File: config.mk
export PLATFORM = ihp-sg13g2
export DESIGN_NAME = way_select_plru
export DESIGN_NICKNAME = d
export VERILOG_FILES = /design/src/rtl/way_select_plru.sv
export SDC_FILE = /design/constraint.sdc
export NUM_CORES = 1
export LEC_CHECK = 0
export ABC_AREA = 1
export BUFFER_PORTS_ARGS = -buffer_cell sg13g2_buf_2
export CAP_MARGIN = 40
export CORE_ASPECT_RATIO = 0.7
export CORE_UTILIZATION = 40
export DETAILED_ROUTE_END_ITERATION = 8
export GPL_ROUTABILITY_DRIVEN = 1
export GPL_TIMING_DRIVEN = 0
export SLEW_MARGIN = 15
export SYNTH_ARGS = -nofsm -noshare
export SYNTH_HDL_FRONTEND = slang
export SYNTH_SLANG_ARGS = --single-unit
File: constraint.sdc
create_clock -name i_clk -period 4.75 [get_ports i_clk]
set_clock_uncertainty 0.1 [all_clocks]
set_input_delay 0.95 -clock i_clk [delete_from_list [all_inputs] [get_ports i_clk]]
set_output_delay 0.95 -clock i_clk [all_outputs]
set_load 0.005 [all_outputs]
File: src/rtl/way_select_plru.sv
// Hit detect and tree-PLRU victim select for a 4-way cache; registered one-hot way select.
// Optional WAY_SEL_MULTIHIT_CHK_EN adds o_multihit and suppresses PLRU update on multi-hit.
module way_select_plru #(
   parameter int TAG_WIDTH = 20,
   parameter int SET_BITS  = 6,
   parameter int WAYS      = 4
) (
   input  logic                      i_clk,
   input  logic                      i_rst_n,
   input  logic                      i_req_valid,
   output logic                      o_req_ready,
   input  logic [SET_BITS-1:0]       i_req_set,
   input  logic [TAG_WIDTH-1:0]      i_req_tag,
   input  logic [WAYS*TAG_WIDTH-1:0] i_way_tag,
   input  logic [WAYS-1:0]           i_way_vld,
   input  logic                      i_req_touch,
   output logic                      o_rsp_valid,
   input  logic                      i_rsp_ready,
   output logic [WAYS-1:0]           o_sel,
   output logic                      o_hit,
`ifdef WAY_SEL_MULTIHIT_CHK_EN
   output logic                      o_multihit,
`endif
   output logic [SET_BITS-1:0]       o_set
);

   localparam int NSETS = 1 << SET_BITS;

   if (WAYS != 4) begin : g_ways_chk
      $error("way_select_plru: WAYS must be 4");
   end

   logic [WAYS-1:0]     hitvec;
   logic [WAYS-1:0]     hit_oh;
   logic [WAYS-1:0]     inv;
   logic [WAYS-1:0]     inv_oh;
   logic [WAYS-1:0]     plru_oh;
   logic [WAYS-1:0]     sel_d;
   logic                hit_d;
   logic                multihit;
   logic [2:0]          plru_cur;
   logic [2:0]          plru_upd;
   logic                accept;
   logic                upd_en;

   logic                rsp_valid_q;
   logic [WAYS-1:0]     sel_q;
   logic                hit_q;
   logic [SET_BITS-1:0] set_q;
   logic [NSETS-1:0][2:0] plru_q;

   for (genvar w = 0; w < WAYS; w++) begin : g_cmp
      assign hitvec[w] = i_way_vld[w] &&
                         (i_way_tag[w*TAG_WIDTH +: TAG_WIDTH] == i_req_tag);
   end

   assign o_req_ready = !rsp_valid_q || i_rsp_ready;
   assign accept      = i_req_valid && o_req_ready;

   always_comb begin
      hit_oh   = hitvec & (~hitvec + WAYS'(1));
      inv      = ~i_way_vld;
      inv_oh   = inv & (~inv + WAYS'(1));
      multihit = (hitvec & (hitvec - WAYS'(1))) != '0;
      hit_d    = |hitvec;
      plru_cur = plru_q[i_req_set];
      // b0 picks the pair, b1/b2 pick within the pair
      if (plru_cur[0]) begin
         plru_oh = plru_cur[2] ? 4'b1000 : 4'b0100;
      end else begin
         plru_oh = plru_cur[1] ? 4'b0010 : 4'b0001;
      end
      if (hit_d) begin
         sel_d = hit_oh;
      end else if (|inv) begin
         sel_d = inv_oh;
      end else begin
         sel_d = plru_oh;
      end
      plru_upd = plru_cur;
      unique case (1'b1)
         sel_d[0]: begin plru_upd[0] = 1'b1; plru_upd[1] = 1'b1; end
         sel_d[1]: begin plru_upd[0] = 1'b1; plru_upd[1] = 1'b0; end
         sel_d[2]: begin plru_upd[0] = 1'b0; plru_upd[2] = 1'b1; end
         sel_d[3]: begin plru_upd[0] = 1'b0; plru_upd[2] = 1'b0; end
         default: ;
      endcase
   end

`ifdef WAY_SEL_MULTIHIT_CHK_EN
   assign upd_en = accept && i_req_touch && !multihit;
`else
   assign upd_en = accept && i_req_touch;
`endif

   always_ff @(posedge i_clk or negedge i_rst_n) begin
      if (!i_rst_n) begin
         rsp_valid_q <= 1'b0;
         sel_q       <= '0;
         hit_q       <= 1'b0;
         set_q       <= '0;
      end else if (accept) begin
         rsp_valid_q <= 1'b1;
         sel_q       <= sel_d;
         hit_q       <= hit_d;
         set_q       <= i_req_set;
      end else if (i_rsp_ready) begin
         rsp_valid_q <= 1'b0;
      end
   end

`ifdef WAY_SEL_MULTIHIT_CHK_EN
   logic mh_q;
   always_ff @(posedge i_clk or negedge i_rst_n) begin
      if (!i_rst_n) begin
         mh_q <= 1'b0;
      end else if (accept) begin
         mh_q <= multihit;
      end
   end
   assign o_multihit = mh_q;
`else
   logic unused_mh;
   assign unused_mh = multihit;
`endif

   always_ff @(posedge i_clk or negedge i_rst_n) begin
      if (!i_rst_n) begin
         for (int s = 0; s < NSETS; s++) begin
            plru_q[s] <= 3'b000;
         end
      end else if (upd_en) begin
         plru_q[i_req_set] <= plru_upd;
      end
   end

   assign o_rsp_valid = rsp_valid_q;
   assign o_sel       = sel_q;
   assign o_hit       = hit_q;
   assign o_set       = set_q;

endmodule

File: ihp-sg13g2_excerpts/config.mk
# Some lines of ihp-sg13g2/config.mk
# The design's config.mk overrides what is set with ?=.
export DONT_USE_CELLS += \
sg13g2_lgcp_1 \
sg13g2_sighold \
sg13g2_slgcp_1 \
sg13g2_dfrbp_2
export MIN_ROUTING_LAYER    ?= Metal2
export MAX_ROUTING_LAYER    ?= Metal5
File: ihp-sg13g2_excerpts/tech.lef
# Some lines of ihp-sg13g2/lef/sg13g2_tech.lef
LAYER Metal1
  TYPE ROUTING ;
  DIRECTION HORIZONTAL ;
  PITCH 0.42 ;
  WIDTH 0.16 ;
END Metal1
LAYER Metal2
  TYPE ROUTING ;
  DIRECTION VERTICAL ;
  PITCH 0.48 ;
  WIDTH 0.20 ;
END Metal2
LAYER Metal3
  TYPE ROUTING ;
  DIRECTION HORIZONTAL ;
  PITCH 0.42 ;
  WIDTH 0.20 ;
END Metal3
LAYER Metal4
  TYPE ROUTING ;
  DIRECTION VERTICAL ;
  PITCH 0.48 ;
  WIDTH 0.20 ;
END Metal4
LAYER Metal5
  TYPE ROUTING ;
  DIRECTION HORIZONTAL ;
  PITCH 0.42 ;
  WIDTH 0.20 ;
END Metal5
# Some lines of ihp-sg13g2/lef/sg13g2_stdcell.lef
SITE CoreSite
  CLASS CORE ;
  SIZE 0.48 BY 3.78 ;
END CoreSite
File: ihp-sg13g2_excerpts/setRC.tcl
# Some lines of ihp-sg13g2/setRC.tcl
# Resistance in kohm and capacitance in pF, per um of wire. Final timing uses extracted values instead.
set_layer_rc -layer Metal2 -resistance 2.53519E-03 -capacitance 1.69121E-04
set_layer_rc -layer Metal3 -resistance 1.54329E-03 -capacitance 1.82832E-04
set_layer_rc -layer Metal4 -resistance 6.31424E-04 -capacitance 1.66454E-04
set_layer_rc -layer Metal5 -resistance 6.84051E-04 -capacitance 8.57431E-05
set_wire_rc -signal -resistance 2.07259E-03 -capacitance 1.73072E-04
set_wire_rc -clock -resistance 2.48603E-03 -capacitance 1.44812E-04
File: ihp-sg13g2_excerpts/cells.lib
/* Excerpt of the cell library that the flow read, with its values unchanged. It holds, for a
   selection of cell families, the type with the most instances after synthesis (run 1). It also
   covers part of the worst setup path after synthesis (run 1). Delay tables are given for some arcs
   of that path, cut to the rows and columns near its slews and loads. Other cells, attributes and
   tables are omitted. */
/* ihp-sg13g2/lib/sg13g2_stdcell_typ_1p20V_25C.lib */
library (sg13g2_stdcell_typ_1p20V_25C) {
  delay_model : table_lookup;
  capacitive_load_unit (1,pf);
  leakage_power_unit : "1pW";
  time_unit : "1ns";
  voltage_unit : "1V";
  input_threshold_pct_fall : 50;
  input_threshold_pct_rise : 50;
  nom_temperature : 25;
  nom_voltage : 1.2;
  output_threshold_pct_fall : 50;
  output_threshold_pct_rise : 50;
  slew_lower_threshold_pct_fall : 20;
  slew_lower_threshold_pct_rise : 20;
  slew_upper_threshold_pct_fall : 80;
  slew_upper_threshold_pct_rise : 80;
  operating_conditions (sg13g2_stdcell_typ_1p20V_25C) {
    process : 1;
    temperature : 25;
    voltage : 1.2;
  }
  lu_table_template (TIMING_DELAY_7x7ds1) {
    variable_1 : input_net_transition;
    variable_2 : total_output_net_capacitance;
  }
  cell (sg13g2_a21oi_2) {
    area : 14.5152;
    pin (Y) {
      direction : "output";
      function : "!((A1*A2)+B1)";
      timing () {
        related_pin : "A1";
        timing_sense : negative_unate;
        timing_type : combinational;
        cell_rise (TIMING_DELAY_7x7ds1) {
          index_1 ("0.0186, 0.0966");
          index_2 ("0.001, 0.0468, 0.078");
          values ( \
            "0.0426892, 0.17852, 0.269002", \
            "0.0672979, 0.210893, 0.301835" \
          );
        }
      }
    }
    pin (A1) {
      direction : "input";
      capacitance : 0.00581304;
    }
    pin (A2) {
      direction : "input";
      capacitance : 0.00608028;
    }
    pin (B1) {
      direction : "input";
      capacitance : 0.00564011;
    }
  }
  cell (sg13g2_buf_16) {
    area : 45.36;
    pin (X) {
      direction : "output";
      function : "A";
      timing () {
        related_pin : "A";
        timing_sense : positive_unate;
        timing_type : combinational;
        cell_fall (TIMING_DELAY_7x7ds1) {
          index_1 ("0.0186, 0.0966");
          index_2 ("0.001, 0.3744, 0.624");
          values ( \
            "0.0631229, 0.12956, 0.165312", \
            "0.100157, 0.167888, 0.203552" \
          );
        }
      }
    }
    pin (A) {
      direction : "input";
      capacitance : 0.0170499;
    }
  }
  cell (sg13g2_dfrbpq_1) {
    area : 48.9888;
    cell_leakage_power : 510.516;
    pin (Q) {
      direction : "output";
      function : "IQ";
    }
    pin (CLK) {
      direction : "input";
      capacitance : 0.00276968;
    }
    pin (D) {
      direction : "input";
      capacitance : 0.00141962;
    }
    pin (RESET_B) {
      direction : "input";
      capacitance : 0.00508666;
    }
    ff (IQ,IQN) {
      clear : "RESET_B'";
      clocked_on : "CLK";
      next_state : "D";
    }
  }
  cell (sg13g2_inv_4) {
    area : 10.8864;
    pin (Y) {
      direction : "output";
      function : "!(A)";
      timing () {
        related_pin : "A";
        timing_sense : negative_unate;
        timing_type : combinational;
        cell_rise (TIMING_DELAY_7x7ds1) {
          index_1 ("0.0186, 0.0966");
          index_2 ("0.001, 0.0936, 0.156");
          values ( \
            "0.01671, 0.0844096, 0.127816", \
            "0.031066, 0.126824, 0.17191" \
          );
        }
      }
    }
    pin (A) {
      direction : "input";
      capacitance : 0.0112211;
    }
  }
  cell (sg13g2_nand2_1) {
    area : 7.2576;
    cell_leakage_power : 81.2456;
    pin (Y) {
      direction : "output";
      function : "!(A*B)";
      timing () {
        related_pin : "A";
        timing_sense : negative_unate;
        timing_type : combinational;
        cell_rise (TIMING_DELAY_7x7ds1) {
          index_1 ("0.0186, 0.0966");
          index_2 ("0.001, 0.0234");
          values ( \
            "0.022718, 0.0868603", \
            "0.0437056, 0.129513" \
          );
        }
      }
    }
    pin (A) {
      direction : "input";
      capacitance : 0.00288593;
    }
    pin (B) {
      direction : "input";
      capacitance : 0.00297812;
    }
  }
  cell (sg13g2_nand2_2) {
    area : 10.8864;
    pin (Y) {
      direction : "output";
      function : "!(A*B)";
      timing () {
        related_pin : "A";
        timing_sense : negative_unate;
        timing_type : combinational;
        cell_rise (TIMING_DELAY_7x7ds1) {
          index_1 ("0.0186, 0.0966, 0.174");
          index_2 ("0.001, 0.0468");
          values ( \
            "0.0204448, 0.0866931", \
            "0.0389719, 0.129352", \
            "0.0479238, 0.162963" \
          );
        }
      }
    }
    pin (A) {
      direction : "input";
      capacitance : 0.00559162;
    }
    pin (B) {
      direction : "input";
      capacitance : 0.00571313;
    }
  }
  cell (sg13g2_nor2_1) {
    area : 7.2576;
    cell_leakage_power : 82.9235;
    pin (Y) {
      direction : "output";
      function : "!(A+B)";
    }
    pin (A) {
      direction : "input";
      capacitance : 0.00304068;
    }
    pin (B) {
      direction : "input";
      capacitance : 0.00291906;
    }
  }
  cell (sg13g2_nor3_1) {
    area : 9.072;
    pin (Y) {
      direction : "output";
      function : "!(A+B+C)";
      timing () {
        related_pin : "C";
        timing_sense : negative_unate;
        timing_type : combinational;
        cell_fall (TIMING_DELAY_7x7ds1) {
          index_1 ("0.0186, 0.0966");
          index_2 ("0.001, 0.0234, 0.039");
          values ( \
            "0.0238641, 0.073307, 0.106512", \
            "0.0474234, 0.119443, 0.155677" \
          );
        }
      }
    }
    pin (A) {
      direction : "input";
      capacitance : 0.00301098;
    }
    pin (B) {
      direction : "input";
      capacitance : 0.00302226;
    }
    pin (C) {
      direction : "input";
      capacitance : 0.00289876;
    }
  }
  cell (sg13g2_o21ai_1) {
    area : 9.072;
    cell_leakage_power : 126.64;
    pin (Y) {
      direction : "output";
      function : "!((A1+A2)*B1)";
    }
    pin (A1) {
      direction : "input";
      capacitance : 0.00337155;
    }
    pin (A2) {
      direction : "input";
      capacitance : 0.0033406;
    }
    pin (B1) {
      direction : "input";
      capacitance : 0.00320963;
    }
  }
}
== After elaboration in Yosys (flattened, before gate mapping) ==
Cells that the tools add are included.
W data, S select, Z words.

* $add $sub $neg: 2
* $lt $le $gt $ge: 2
* Equality and inequality tests: 4
* Mux-type cells: 15
* Bitwise operators: 5
* Reduce and logical (&&, ||, !) cells: 14

{| class="wikitable"
|+ Operators with widths
! operator !! number
|-
| $bwmux W192 || 1
|-
| $eq A20 B20 Y1 || 4
|-
| $bmux W3 S6 || 1
|-
| $demux W3 S6 || 1
|-
| $mux W4 || 4
|-
| $not A4 Y4 || 3
|-
| $add A4 B1 Y4 const B || 2
|-
| $and A4 B4 Y4 || 2
|-
| $reduce_or A4 Y1 || 2
|-
| $logic_and A1 B1 Y1 || 7
|-
| $lt A6 B7 Y1 const B || 1
|-
| $ge A6 B1 Y1 const B || 1
|-
| $mux W3 || 2
|-
| $pmux W1 S2 || 3
|-
| $reduce_or A2 Y1 || 2
|-
| $mux W1 || 2
|-
| $mux W2 || 1
|-
| $reduce_bool A2 Y1 || 1
|-
| $logic_not A1 Y1 || 1
|-
| $logic_or A1 B1 Y1 || 1
|}

* Register bits after elaboration: 204
* Bits of input ports: 115

== Depth between registers and ports, before layout ==
Gate-level depths: netlist (run 1).

* Depth after elaboration: 9
* Mapped depth: 24

== Worst setup path before layout (run 1) ==
No wires, ideal clock.

* Path kind: in2reg
* From: input port i_req_set[1]
* To: register plru_q[161] in the netlist's numbering
* Setup time: 120 ps
* Data arrival time: 2289 ps
* Data required time: 4530 ps
* Path slack: 2240 ps
* Stages: 23
* Path buffers: 5
* Path through: buf_16 > inv_4 > nor3_1 > buf_4 > buf_8 > nand2_1 > nand2_1 > nor2_1 > nand2_2 > nand2_1 > nand2_1 > nor2_1 > nand2_2 > nand3_1 > nand2_2 > a21oi_2 > nand2_2 > nand2_2 > nand2_2 > buf_16 > buf_16 > nand2_2 > nand2_2

* Word-level cells in the longest chain between the ends: 8

{| class="wikitable"
|+ Ends and longest elaborated chain
! element !! RTL line !! source
|-
| from (decl) || 12 || <nowiki>input logic [SET_BITS-1:0] i_req_set,</nowiki>
|-
| $bmux W3 S6 || 66 || <nowiki>plru_cur = plru_q[i_req_set];</nowiki>
|-
| $mux W3 (not written as such) || 66 ||
|-
| $mux W4 || 69 || <nowiki>plru_oh = plru_cur[2] ? 4'b1000 : 4'b0100;</nowiki>
|-
| $mux W4 || 68 || <nowiki>if (plru_cur[0]) begin</nowiki>
|-
| $mux W4 || 75 || <nowiki>end else if (|inv) begin</nowiki>
|-
| $mux W4 || 73 || <nowiki>if (hit_d) begin</nowiki>
|-
| $pmux W1 S2 || 81 || <nowiki>unique case (1'b1)</nowiki>
|-
| $bwmux W192 (*) || 133 || <nowiki>plru_q[i_req_set] <= plru_upd;</nowiki>
|-
| to (signal, indexed assignment) || 133 ||
|-
| to (decl) || 50 || <nowiki>logic [NSETS-1:0][2:0] plru_q;</nowiki>
|}

Mark *: on every way between the ends. The rest lies on a longest branch, timed or not. The select of a mux whose other input is x is not followed.
A chain may end at the register's enable or synchronous reset.

== Worst setup path in the final report (run 1) ==
* From: input port i_req_set[0]
* To: register plru_q[161] in the netlist's numbering

Same word-level chain as after synthesis.

== The excerpt's cells in the synthesized netlist (run 1) ==
{| class="wikitable"
|+ Instances and area
! cell !! number !! area of all instances (µm²)
|-
| nand2_1 || 270 || 1959.6
|-
| nor2_1 || 224 || 1625.7
|-
| dfrbpq_1 || 204 || 9993.7
|-
| nand2_2 || 147 || 1600.3
|-
| o21ai_1 || 113 || 1025.1
|-
| nor3_1 || 20 || 181.4
|-
| buf_16 || 9 || 408.2
|-
| a21oi_2 || 2 || 29.0
|-
| inv_4 || 2 || 21.8
|-
| other types (26) || 485 || 5092.2
|-
| all cells || 1476 || 21937.1
|}

== Worst setup path after synthesis (run 1), arc by arc ==
No wires, ideal clock.

* Path kind: in2reg
* Input arrival: 0.9500 ns

{| class="wikitable"
|+ Arcs
! cell !! pins !! transitions !! input transition (ns) !! output load (pF) !! cell delay (ns)
|-
| buf_16 || A to X || fall to fall || 0.0000 || 0.0487 || 0.0627
|-
| inv_4 || A to Y || fall to rise || 0.0244 || 0.0209 || 0.0328
|-
| nor3_1 || C to Y || rise to fall || 0.0297 || 0.0036 || 0.0332
|-
| buf_4 || A to X || fall to fall || 0.0297 || 0.0340 || 0.0907
|-
| buf_8 || A to X || fall to fall || 0.0407 || 0.0286 || 0.0833
|-
| nand2_1 || A to Y || fall to rise || 0.0269 || 0.0029 || 0.0307
|-
| nand2_1 || A to Y || rise to fall || 0.0271 || 0.0028 || 0.0406
|-
| nor2_1 || B to Y || fall to rise || 0.0306 || 0.0057 || 0.0670
|-
| nand2_2 || A to Y || rise to fall || 0.0671 || 0.0028 || 0.0453
|-
| nand2_1 || A to Y || fall to rise || 0.0307 || 0.0029 || 0.0318
|-
| nand2_1 || A to Y || rise to fall || 0.0303 || 0.0031 || 0.0425
|-
| nor2_1 || A to Y || fall to rise || 0.0324 || 0.0060 || 0.0754
|-
| nand2_2 || B to Y || rise to fall || 0.0693 || 0.0113 || 0.0734
|-
| nand3_1 || B to Y || fall to rise || 0.0536 || 0.0057 || 0.0567
|-
| nand2_2 || A to Y || rise to fall || 0.0463 || 0.0059 || 0.0467
|-
| a21oi_2 || A1 to Y || fall to rise || 0.0351 || 0.0119 || 0.0805
|-
| nand2_2 || B to Y || rise to fall || 0.0775 || 0.0165 || 0.0886
|-
| nand2_2 || A to Y || fall to rise || 0.0692 || 0.0057 || 0.0408
|-
| nand2_2 || A to Y || rise to fall || 0.0317 || 0.0168 || 0.0671
|-
| buf_16 || A to X || fall to fall || 0.0629 || 0.1120 || 0.1041
|-
| buf_16 || A to X || fall to fall || 0.0379 || 0.0550 || 0.0819
|-
| nand2_2 || A to Y || fall to rise || 0.0268 || 0.0057 || 0.0294
|-
| nand2_2 || A to Y || rise to fall || 0.0382 || 0.0014 || 0.0340
|}

* Data arrival time: 2.2894 ns
* Data required time: 4.5297 ns
* Path slack: 2.2403 ns

==> impl_results.md, run 1 <==
* Post-synthesis sequential area ratio at 45.6%
* Global-route wire length before repair at 90,600 um
* Capture point of the worst reg-to-reg path: plru_q[161]
* Die height at 231 um
* Delay of the slowest critical-path stage at 0.34 ns
* Data required time of the critical path at 4.78 ns
* Critical path buffer and inverter count at 11
* Final net count at 1,843
* Post-route total power at 0.00450 W
* Quantity of I/O buffers inserted on ports at 117
* Wirelength, routed at 63,100 um
* Worst-path cell with the longest stage delay: sg13g2_buf_1
* Top cell family by delay on the critical path: buffers and inverters
* Final setup violation count at 0
* Register bit total from synthesis at 204
* Fin. Hold Viols at 0
* Overall die area at 0.0727 mm2
* Leakage Power at 1940 nW
* Remaining max-slew budget at the tightest pin at 78.5%
* Number of warning messages in the yosys log at 1
* Fraction of post-synthesis cell area in the top cell type by area at 45.6%
* Cell occurring most often along the worst timing path: sg13g2_nand2_2
* Arrival time of data at the critical path endpoint at 4.46 ns
* Htree depth at 2
* Sum of negative setup slack at 0 ns
* Max-fanout violation count at 0
* Register-to-register setup slack at 2.09 ns
* Pre-CTS setup slack at -0.0967 ns
* Fmax achieved at 226 MHz
* Maximum resistive drop on vdd at 4.24 mV
* Num ports at 128
* Post-CTS clock slew at the launch and capture registers of the worst setup and hold paths at 0.03 ns
* Worst Reg-to-Reg Cells at 18
* Largest cells by area after synthesis: sg13g2_dfrbpq_1, sg13g2_nand2_1, sg13g2_nor2_1, sg13g2_nand2_2, sg13g2_mux2_1
* Via count of the first global-routing pass at 11,500
* Floorplan row count at 51
* Initial drt markers at 873
* Total clock buffers created by CTS at 31
* Synth Instances at 1,476
* Starting density of the core at 40.7%
* Largest net degree at the start of global routing at 9
* Hpwl dp at 50,100 um
* Startpoint of the most critical register-to-register path: plru_q[95]
* Run status: complete, no violations
* Count of maximum capacitance violations at 0
* Post-synthesis share of cell area spent on xor and xnor gates at 1.19%
* Setup Fix Bufs, Post-CTS at 0
* Floorplan core area at 0.0539 mm2
* Die span in x at 315 um
* Final weighted congestion in routability-driven placement at 0.525
* Number of antenna violations at the first check in global routing at 0
* Startpoint type of the worst setup path: input port
* Via total after detailed routing at 11,200
* Final period util at 93.2%
* Number of buffers on the longest clock path at 3
* Relative area change from synthesis to final layout at 15.1%
* Tapcells inserted at 0
* Clk Tree Root Cell: sg13g2_buf_16
* Capture endpoint of the worst hold path: o_set[4]
* Largest family of logic cells by synthesized area: simple AND/OR/NAND/NOR gates
* Share of the synthesized area in compound gates (AO/OA/AOI/OAI) at 9.62%
* Class of the most critical setup path: in -> reg
* Share of cells above drive strength 1 at 21.2%
* Fraction of synthesized area in multiplexers at 5.21%
* Post-route antenna net violation count at 0
* Remaining DRCs at 0
* Syn Area/Cell at 14.9 um2
* Syn nets at 1,591
* Number of clock sinks seen by CTS at 204
* Setup ws final at 0.323 ns
* Simple-Gate Fraction of Synth Area at 30.1%
* Residual overflow from global routing at 0
* Via-to-Cell Ratio at 6.48
* Number of max-slew violations in the final report at 0
* Clock latency on the worst-skew pair at 0.25 ns
* Average wire length per cell after detail routing at 36.5 um
* Classification of the worst-slack hold path: reg -> reg
* Cell accounting for the most synthesized area: sg13g2_dfrbpq_1
* Main flop type after synthesis: sg13g2_dfrbpq_1
* First-pass DRT Iterations at 5
* Final Hold Slack at 0.188 ns
* Maximum fanout along the worst path at 8
* Setup repair after global routing missed its margin: no
* Total power divided by cell area at 178 mW/mm2
* GRT Resource Usage Total at 11.1%
* Number of cells on the worst hold path at 2
* Critical Path End Type: flop
* Launch instance of the worst min-delay path: o_set[4]
* Diodes inserted at 0
* Number of distinct library cell variants in the gate-level netlist after synthesis at 35
* Clock tree from TritonCTS: built
* Cell area after technology mapping at 0.0219 mm2
* Pin slew with the least headroom to its limit at 0.538 ns
* Minimum clock period at 4.43 ns
what timing repair did:
action                     in CTS  in global routing
setup endpoints to repair       0                 12
hold buffers                    0                  0
resized for setup               0                  1
hold endpoints to repair        0                  0
flip-flops by register name (all words and copies together), names as in the netlist:
name / count
plru_q: 192
o_rsp_valid: 1
o_sel: 4
o_hit: 1
o_set: 6
cell families (layout without fill, tap and decap cells):
| kind of cell | count (synthesis) | after routing |
|---|---|---|
| muxes | 63 | 63 |
| buffers and inverters | 180 | 433 |
| DFF | 204 | 204 |
| AOI/OAI and AO/OA | 224 | 224 |
| and+or+nand+nor | 787 | 787 |
| xor gates and xnor gates | 18 | 18 |
cell usage after synthesis (all sizes together) (7+ instances only):
| cell | count |
|---|---|
| nor2b | 26 |
| xnor2 | 9 |
| nand2b | 14 |
| nor4 | 9 |
| a22oi | 21 |
| xor2 | 9 |
| nor2 | 230 |
| buf | 73 |
| o21ai | 113 |
| nand2 | 417 |
| nand4 | 7 |
| dfrbpq | 204 |
| nand3 | 49 |
| inv | 107 |
| nor3 | 24 |
| mux2 | 63 |
| a21oi | 84 |
routing by layer:
layer | wire [um] | vias up | GRT usage, % | part of all wire [%]
Metal3 | 33700 | 373 | 22.0 | 53
Metal5 | 417 | - | 0.214 | 0.66
Metal4 | 2690 | 27 | 0.371 | 4.3
Metal1 | - | 5431 | - | -
Metal2 | 26300 | 5371 | 21.8 | 42
worst register-to-register path, stage by stage (launching register included):
cell	delay, ns
sg13g2_dfrbpq_1	0.18
sg13g2_nor2b_1	0.08
sg13g2_nor4_1	0.16
sg13g2_nand2_1	0.14
sg13g2_a21oi_1	0.22
sg13g2_nand2_1	0.11
sg13g2_nor2_2	0.11
sg13g2_inv_2	0.06
sg13g2_o21ai_1	0.10
sg13g2_nand2_1	0.07
sg13g2_nand2_1	0.05
sg13g2_nand2_2	0.07
sg13g2_nand2_2	0.06
sg13g2_buf_16	0.08
sg13g2_buf_2	0.30
sg13g2_buf_16	0.18
sg13g2_buf_1	0.34
sg13g2_nand2_2	0.11
sg13g2_nand2_2	0.04
final cells by class:
class / count / area [um2]
fillers: 3202 / 28600
multi-input cells: 1092 / 10100
flip-flops and latches: 204 / 9990
repair buffers: 219 / 1800
clock buffers: 33 / 1500
plain buffers: 73 / 1200
inverters: 107 / 613
clock inverters: 1 / 10.9
cells in the final DEF, fill, tap and decap left out, types with 14 or more instances in the layout:
cell	instances
sg13g2_nand2_1	270
sg13g2_nor2_1	224
sg13g2_dfrbpq_1	204
sg13g2_nand2_2	147
sg13g2_buf_2	131
sg13g2_buf_1	127
sg13g2_o21ai_1	113
sg13g2_inv_1	100
sg13g2_a21oi_1	82
sg13g2_mux2_1	63
sg13g2_nand3_1	49
sg13g2_buf_16	42
sg13g2_nor2b_1	25
sg13g2_a22oi_1	21
sg13g2_nor3_1	20
sg13g2_nand2b_1	14
sg13g2_buf_8	14
per-stage QoR:
step | area [um2] | std cells | util, %
6_report | 25200 | 1729 | 46.9
4_1_cts | 25200 | 1729 | 46.9
5_1_grt | 25200 | 1729 | 46.9
3_3_place_gp | 23000 | 1593 | 42.7
2_1_floorplan | 21900 | 1476 | -
3_5_place_dp | 23700 | 1695 | 44.1
power breakdown:
part / switching [W] / internal, W / total [W]
Combinational: 0.000247 / 0.000158 / 0.000405
Clock: 0.000542 / 0.00101 / 0.00156
Sequential: 0.0000482 / 0.00249 / 0.00254
worst max path at each step:
stage,startpoint,cells past startpoint,end
after global placement,i_rst_n,1,plru_q[126]
after detailed placement,i_req_set[0],25,plru_q[158]
final,i_req_set[0],25,plru_q[161]
after floorplan,i_req_set[1],23,plru_q[161]
after CTS,i_req_set[0],25,plru_q[161]
after global routing,i_req_set[0],25,plru_q[149]
No activity file was read; power rests on OpenSTA's default activity.
==> inputs of run 2 (changes only) <==
Settings changed: ABC_AREA 1 to 0, RECOVER_POWER set to 100.
==> run 2 against run 1 <==
Compared with the run above:
- clock-buffer cell count unchanged
- sequential power decreased by 2%
- routed wire length is 3.9% lower
- maximum frequency down 3.3%
- non-clock buffer count increased by 29
- die area shrank 1.5%
- cell count down 10%
- global-route usage shrank 0.21 points
- total power is 1.5% lower
==> impl_results.md, run 2 <==
* Metal3 Wirelength at 30,900 um (was 33,700 um)
* Finished Core Util at 45.6% (was 46.9%)
* Classification of the worst-slack hold path: reg -> reg (unchanged)
* Number of fill cells at 3,232 (was 3,202)
* Final net count at 1,667 (was 1,843)
* Final weighted congestion in routability-driven placement at 0.497 (was 0.525)
* Main flop type after synthesis: sg13g2_dfrbpq_1 (unchanged)
* Pin slew with the least headroom to its limit at 0.540 ns (was 0.538 ns)
* Max-fanout violation count at 0 (unchanged)
* Setup repair after global routing missed its margin: no (unchanged)
* Leakage Power at 1950 nW (was 1940 nW)
* Diodes inserted at 0 (unchanged)
* Setup Fix Bufs, Post-CTS at 0 (unchanged)
* Most used standard cells in the synthesized netlist: sg13g2_dfrbpq_1, sg13g2_nor2_1, sg13g2_inv_1 (was sg13g2_nand2_1, sg13g2_nor2_1, sg13g2_dfrbpq_1)
* Number of antenna violations at the first check in global routing at 0 (unchanged)
* Floorplan row count at 51 (unchanged)
* Run status: complete, no violations (unchanged)
* First-pass DRT Iterations at 5 (unchanged)
* Most used cells in the layout excluding fill and tap cells: sg13g2_dfrbpq_1, sg13g2_buf_1, sg13g2_nor2_1 (was sg13g2_nand2_1, sg13g2_nor2_1, sg13g2_dfrbpq_1)
* Initial drt markers at 725 (was 873)
* GRT Resource Usage Total at 10.9% (was 11.1%)
* Post-route total power at 0.00444 W (was 0.00450 W)
* Grt Metal4 use at 0.358% (was 0.371%)
* Starting density of the core at 40.4% (was 40.7%)
* Remaining max-slew budget at the tightest pin at 78.5% (about the same)
* Top register by number of flip-flops: plru_q (unchanged)
* Num ports at 128 (unchanged)
* Largest cells by area after synthesis: sg13g2_dfrbpq_1, sg13g2_a22oi_1, sg13g2_nor2_1, sg13g2_o21ai_1, sg13g2_a21oi_2 (was sg13g2_dfrbpq_1, sg13g2_nand2_1, sg13g2_nor2_1, sg13g2_nand2_2, sg13g2_mux2_1)
* Syn nets at 1,411 (was 1,591)
* Number of distinct library cell variants in the gate-level netlist after synthesis at 34 (was 35)
* Cell area after technology mapping at 0.0216 mm2 (was 0.0219 mm2)
* Total clock buffers created by CTS at 31 (unchanged)
* Htree depth at 2 (unchanged)
* Post-CTS clock slew at the launch and capture registers of the worst setup and hold paths at 0.03 ns (about the same)
* Cell accounting for the most synthesized area: sg13g2_dfrbpq_1 (unchanged)
* Wirelength, routed at 60,600 um (was 63,100 um)
* Clock latency on the worst-skew pair at 0.31 ns (was 0.25 ns)
* Global-route wire length before repair at 87,900 um (was 90,600 um)
* Number of buffers on the longest clock path at 3 (unchanged)
* Die span in x at 312 um (was 315 um)
* Layer with the highest usage after global routing: Metal2 (was Metal3)
* Post-synthesis sequential area ratio at 46.4% (was 45.6%)
* Floorplan core area at 0.0534 mm2 (was 0.0539 mm2)
* Quantity of I/O buffers inserted on ports at 113 (was 117)
* Number of clock sinks seen by CTS at 204 (unchanged)
* Synth Instances at 1,296 (was 1,476)
* Maximum resistive drop on vdd at 2.83 mV (was 4.24 mV)
* Largest net degree at the start of global routing at 9 (unchanged)
* Post-route antenna net violation count at 0 (unchanged)
* Metal2 demand-to-capacity share in global routing at 22.5% (was 21.8%)
* Syn Area/Cell at 16.6 um2 (was 14.9 um2)
* Filler-free cell count of the finished design at 1,553 (was 1,729)
* Sum of negative setup slack at 0 ns (unchanged)
* Remaining DRCs at 0 (unchanged)
* Critical Path End Type: flop (unchanged)
* Quantity of hold-fixing buffers added after cts at 0 (unchanged)
* Clock tree from TritonCTS: built (unchanged)
* Count of maximum capacitance violations at 0 (unchanged)
* Metal3 track utilization from global routing at 20.4% (was 22.0%)
* Startpoint type of the worst setup path: input port (unchanged)
* Minimum clock period at 4.58 ns (was 4.43 ns)
* Die height at 229 um (was 231 um)
* Detailed-routing wirelength on Metal2 at 26,100 um (was 26,300 um)
* Via-to-Cell Ratio at 6.94 (was 6.48)
* Most common library cell in the layout ignoring fill and taps: sg13g2_dfrbpq_1 (was sg13g2_nand2_1)
* Most numerous cell in the Yosys netlist: sg13g2_dfrbpq_1 (was sg13g2_nand2_1)
* Residual overflow from global routing at 0 (unchanged)
* Tapcells inserted at 0 (unchanged)
* Average wire length per cell after detail routing at 39.0 um (was 36.5 um)
* Via total after detailed routing at 10,800 (was 11,200)
* Relative area change from synthesis to final layout at 12.9% (was 15.1%)
* Number of warning messages in the yosys log at 1 (unchanged)
* Number of max-slew violations in the final report at 0 (unchanged)
* Overall die area at 0.0716 mm2 (was 0.0727 mm2)
* Data required time of the critical path at 4.82 ns (was 4.78 ns)
* Via count of the first global-routing pass at 11,200 (was 11,500)
* Amount of wire on Metal4 after detailed routing at 2740 um (was 2690 um)
* Fmax achieved at 218 MHz (was 226 MHz)
* Placed cell count at 1,519 (was 1,695)
* Class of the most critical setup path: in -> reg (unchanged)
* Max FFs per register at 192 (unchanged)
* Fin. Hold Viols at 0 (unchanged)
* Final period util at 96.4% (was 93.2%)
* Share of cells above drive strength 1 at 14.0% (was 21.2%)
* Hpwl dp at 48,100 um (was 50,100 um)
* Arrival time of data at the critical path endpoint at 4.64 ns (was 4.46 ns)
* Maximum fanout along the worst path at 8 (unchanged)
* Register bit total from synthesis at 204 (unchanged)
* Clk Tree Root Cell: sg13g2_buf_8 (was sg13g2_buf_16)
* Fraction of post-synthesis cell area in the top cell type by area at 46.4% (was 45.6%)
* Total power divided by cell area at 182 mW/mm2 (was 178 mW/mm2)
* Final setup violation count at 0 (unchanged)
==> run 2: final cells by class <==
class | instances | area (um2) | share of cell area (%)
clock inverter | 1 | 10.9 | 0.0447
inverter | 136 | 742 | 3.05
clock buffer | 33 | 1390 | 5.70
sequential | 204 | 9990 | 41.1
multi-input combinational | 858 | 9140 | 37.5
timing repair buffer | 223 | 1800 | 7.40
buffer | 98 | 1260 | 5.18
==> run 2: timing repair <==
item | CTS | global route
endpoints found under the hold margin | 0 | 0
setup endpoints to repair | 0 | 40
resized for setup | 0 | 1
==> run 2: per-layer routing <==
layer,part of all wire (%),vias up
Metal3,51,393
Metal1,-,5178
Metal4,4.5,36
Metal2,43,5171
Metal5,1.4,-
==> run 2: worst paths after layout <==
kind	to	slack, ns	startpoint	cells past startpoint
worst max-delay path	plru_q[139]	0.17	i_req_set[0]	19
worst min-delay path	plru_q[111]	0.18	plru_q[111]	2
worst max register to register	plru_q[149]	2.10	plru_q[159]	12
worst min register to register	plru_q[111]	0.18	plru_q[111]	2
max in group asynchronous	plru_q[40]	2.47	i_rst_n	6
min in group asynchronous	plru_q[163]	1.11	i_rst_n	3
==> run 2: stage by stage <==
step | area [um2] | hold WS (ns) | worst slack (ns)
final | 24300 | 0.183 | 0.171
after global routing | 24300 | 0.195 | 0.0683
after CTS | 24800 | 0.183 | 0.134
after detailed placement | 23400 | 0.176 | -0.189
after global placement | 22600 | 0.171 | 0.787
after floorplan | 21600 | 0.160 | 2.15
==> run 2: logic make-up after synthesis <==
family                    after synthesis  synth area share (%)
muxes                                  44                  5.00
AOI/OAI and AO/OA                     303                  15.6
xor gates and xnor gates               80                  5.39
buffers and inverters                 234                  10.3
DFF                                   204                  46.4
and+or+nand+nor                       431                  17.3
==> run 2: worst max-delay path, stage by stage <==
cell	delay, ns
sg13g2_buf_2	0.07
sg13g2_buf_8	0.08
sg13g2_buf_1	0.28
sg13g2_buf_8	0.18
sg13g2_buf_1	0.25
sg13g2_buf_1	0.22
sg13g2_buf_1	0.38
sg13g2_nor3_1	0.25
sg13g2_a22oi_1	0.14
sg13g2_nand4_1	0.20
sg13g2_a22oi_1	0.20
sg13g2_nand3_1	0.29
sg13g2_o21ai_1	0.10
sg13g2_a21o_1	0.11
sg13g2_buf_4	0.10
sg13g2_buf_1	0.30
sg13g2_buf_2	0.21
sg13g2_buf_1	0.23
sg13g2_a22oi_1	0.11
==> run 2: report_power, final <==
part	switching (W)	internal (W)	total, W
Clock	0.000530	0.000930	0.00146
Sequential	0.0000490	0.00244	0.00249
Combinational	0.000279	0.000205	0.000484
==> inputs of run 3 (changes only) <==
Settings changed: CAP_MARGIN 40 to 30, CORE_MARGIN set to 17.
==> run 3 against run 2 <==
Compared with the run above:
- combinational power about the same
- global-route usage about the same
- via count decreased by 0.16%
- non-clock buffer count stayed put
- utilization rose by 0.95 points
- sequential cell count did not move
- sequential power hardly changed
- clock-buffer cell count unchanged
==> impl_results.md, run 3 (same netlist as run 2, synthesis figures left out) <==
* Metal3 track utilization from global routing at 20.8% (was 20.4%)
* Final period util at 94.1% (was 96.4%)
* Global-route wire length before repair at 87,400 um (was 87,900 um)
* Total power divided by cell area at 182 mW/mm2 (about the same)
* Number of fill cells at 3,138 (was 3,232)
* Delay of the slowest critical-path stage at 0.33 ns (was 0.38 ns)
* Worst-path cell with the longest stage delay: sg13g2_buf_1 (unchanged)
* Minimum clock period at 4.47 ns (was 4.58 ns)
* Part of the power in the clock network at 32.9% (was 33.0%)
* Metal2 demand-to-capacity share in global routing at 22.2% (was 22.5%)
* Via total after detailed routing at 10,800 (about the same)
* Floorplan row count at 50 (was 51)
* Wirelength, routed at 60,900 um (was 60,600 um)
* Class of the most critical setup path: in -> reg (unchanged)
* Top register by number of flip-flops: plru_q (unchanged)
* Layer with the highest usage after global routing: Metal2 (unchanged)
* Critical Path End Type: flop (unchanged)
* Die span in x at 311 um (was 312 um)
* GRT Resource Usage Total at 10.9% (about the same)
* Overall die area at 0.0711 mm2 (was 0.0716 mm2)
* Arrival time of data at the critical path endpoint at 4.53 ns (was 4.64 ns)
* Fraction of power consumed by sequential logic at 56.2% (was 56.1%)
* Number of buffers on the longest clock path at 3 (unchanged)
* Floorplan core area at 0.0523 mm2 (was 0.0534 mm2)
* Placed cell count at 1,519 (unchanged)
* Final Hold Slack at 0.180 ns (was 0.183 ns)
* Relative area change from synthesis to final layout at 13.0% (was 12.9%)
* Post-route antenna net violation count at 0 (unchanged)
* Share of total power in combinational logic at 10.9% (about the same)
* Residual overflow from global routing at 0 (unchanged)
* First-pass DRT Iterations at 4 (was 5)
* Cell internal pwr at 0.00358 W (about the same)
* Number of max-slew violations in the final report at 0 (unchanged)
* Most used cells in the layout excluding fill and tap cells: sg13g2_dfrbpq_1, sg13g2_buf_1, sg13g2_nor2_1 (unchanged)
* Max FFs per register at 192 (unchanged)
* Starting density of the core at 41.2% (was 40.4%)
* Largest net degree at the start of global routing at 9 (unchanged)
* Number of antenna violations at the first check in global routing at 0 (unchanged)
* Via-to-Cell Ratio at 6.93 (was 6.94)
* Htree depth at 2 (unchanged)
* Run status: complete, no violations (unchanged)
* Count of maximum capacitance violations at 0 (unchanged)
* Clk Tree Root Cell: sg13g2_buf_8 (unchanged)
* Classification of the worst-slack hold path: reg -> reg (unchanged)
* Share of cells above drive strength 1 at 13.8% (was 14.0%)
* Initial drt markers at 628 (was 725)
* Post-CTS clock slew at the launch and capture registers of the worst setup and hold paths at 0.03 ns (about the same)
* Maximum fanout along the worst path at 8 (unchanged)
* Tapcells inserted at 0 (unchanged)
* Clock latency on the worst-skew pair at 0.31 ns (about the same)
* Number of clock sinks seen by CTS at 204 (unchanged)
* Multi-input combinational cell area at 0.00912 mm2 (was 0.00914 mm2)
* Fin. Hold Viols at 0 (unchanged)
* Cell occurring most often along the worst timing path: sg13g2_buf_1 (unchanged)
* Data required time of the critical path at 4.81 ns (was 4.82 ns)
* Remaining max-slew budget at the tightest pin at 77.8% (was 78.5%)
* Diodes inserted at 0 (unchanged)
* Startpoint type of the worst setup path: input port (unchanged)
* Setup Fix Bufs, Post-CTS at 0 (unchanged)
* Grt Metal4 use at 0.591% (was 0.358%)
* Average wire length per cell after detail routing at 39.2 um (was 39.0 um)
* Filler-free cell count of the finished design at 1,553 (unchanged)
* Die height at 228 um (was 229 um)
* Total clock buffers created by CTS at 31 (unchanged)
* Final setup violation count at 0 (unchanged)
* Num ports at 128 (unchanged)
* Maximum resistive drop on vdd at 4.64 mV (was 2.83 mV)
* Max-fanout violation count at 0 (unchanged)
* Setup repair after global routing missed its margin: no (unchanged)
* Final weighted congestion in routability-driven placement at 0.513 (was 0.497)
* Switch share at 19.3% (about the same)
* Most common library cell in the layout ignoring fill and taps: sg13g2_dfrbpq_1 (unchanged)
* Via count of the first global-routing pass at 11,000 (was 11,200)
* Final net count at 1,667 (unchanged)
* Worst path cell trace: buf_1, buf_8, buf_1, buf_8, buf_1, buf_1, buf_1, nor3_1, a22oi_1, nand4_1, a22oi_1, nand3_1, nor4_2, buf_8, buf_2, buf_1, buf_1, nor4_1, a22oi_1 (was buf_2, buf_8, buf_1, buf_8, buf_1, buf_1, buf_1, nor3_1, a22oi_1, nand4_1, a22oi_1, nand3_1, o21ai_1, a21o_1, buf_4, buf_1, buf_2, buf_1, a22oi_1)
* Sequential cell area at 0.00999 mm2 (unchanged)
* Clock tree from TritonCTS: built (unchanged)
* Hpwl dp at 48,200 um (was 48,100 um)
* Quantity of I/O buffers inserted on ports at 113 (unchanged)
* Leakage Power at 1890 nW (was 1950 nW)
* Pin slew with the least headroom to its limit at 0.556 ns (was 0.540 ns)
* Remaining DRCs at 0 (unchanged)
* Net switching power at 0.000857 W (was 0.000858 W)
* Fmax achieved at 224 MHz (was 218 MHz)
run 3: worst paths after layout:
check	from	end	slack, ns	cells after the start
worst max-delay path	i_req_set[0]	plru_q[73]	0.28	19
worst min-delay path	o_set[3]	o_set[3]	0.18	2
worst max register to register	plru_q[159]	plru_q[188]	2.03	12
worst min register to register	o_set[3]	o_set[3]	0.18	2
max in group asynchronous	i_rst_n	plru_q[132]	2.52	6
min in group asynchronous	i_rst_n	plru_q[8]	1.11	3
run 3: metrics by stage:
stage	setup WS, ns	power (W)	util (%)	setup TNS [ns]	area [um2]
after floorplan	2.15	0.00279	-	0	21600
after global placement	0.770	0.00298	43.1	0	22600
after detailed placement	-0.172	0.00301	44.7	-5.24	23400
after CTS	0.140	0.00445	47.3	0	24800
after global routing	0.0766	0.00453	46.5	0	24300
final	0.280	0.00444	46.5	0	24300
run 3: final cells by class:
type                    instances  share of cell area (%)
repair buffers                223                    7.39
clock buffers                  33                    5.70
multi-input cells             858                    37.5
clock inverters                 1                  0.0447
inverters                     136                    3.05
flip-flops and latches        204                    41.0
plain buffers                  98                    5.30
run 3: layer usage:
metal / vias to the layer above / wire length (um) / share of wire, %
Metal1: 5167 / - / -
Metal2: 5193 / 26200 / 43
Metal3: 364 / 31500 / 52
Metal4: 37 / 2560 / 4.2
Metal5: - / 572 / 0.94
run 3: what timing repair did:
action,CTS,global route
setup endpoints to repair,0,36
gates resized for setup,0,1
hold buffers,0,0
run 3: critical path, delay by kind of cell:
family	cells	cell delay, ns
buf+inv	11	2.18
compound gates	3	0.43
simple gates	5	0.95
run 3: power by group through the flow:
stage / sequential [W] / clock, W / combinational (W)
floorplan: 0.00249 / 0 / 0.000298
global placement: 0.00252 / 0 / 0.000458
detailed placement: 0.00251 / 0 / 0.000499
CTS: 0.00249 / 0.00145 / 0.000502
global route: 0.00250 / 0.00152 / 0.000520
finish: 0.00249 / 0.00146 / 0.000485
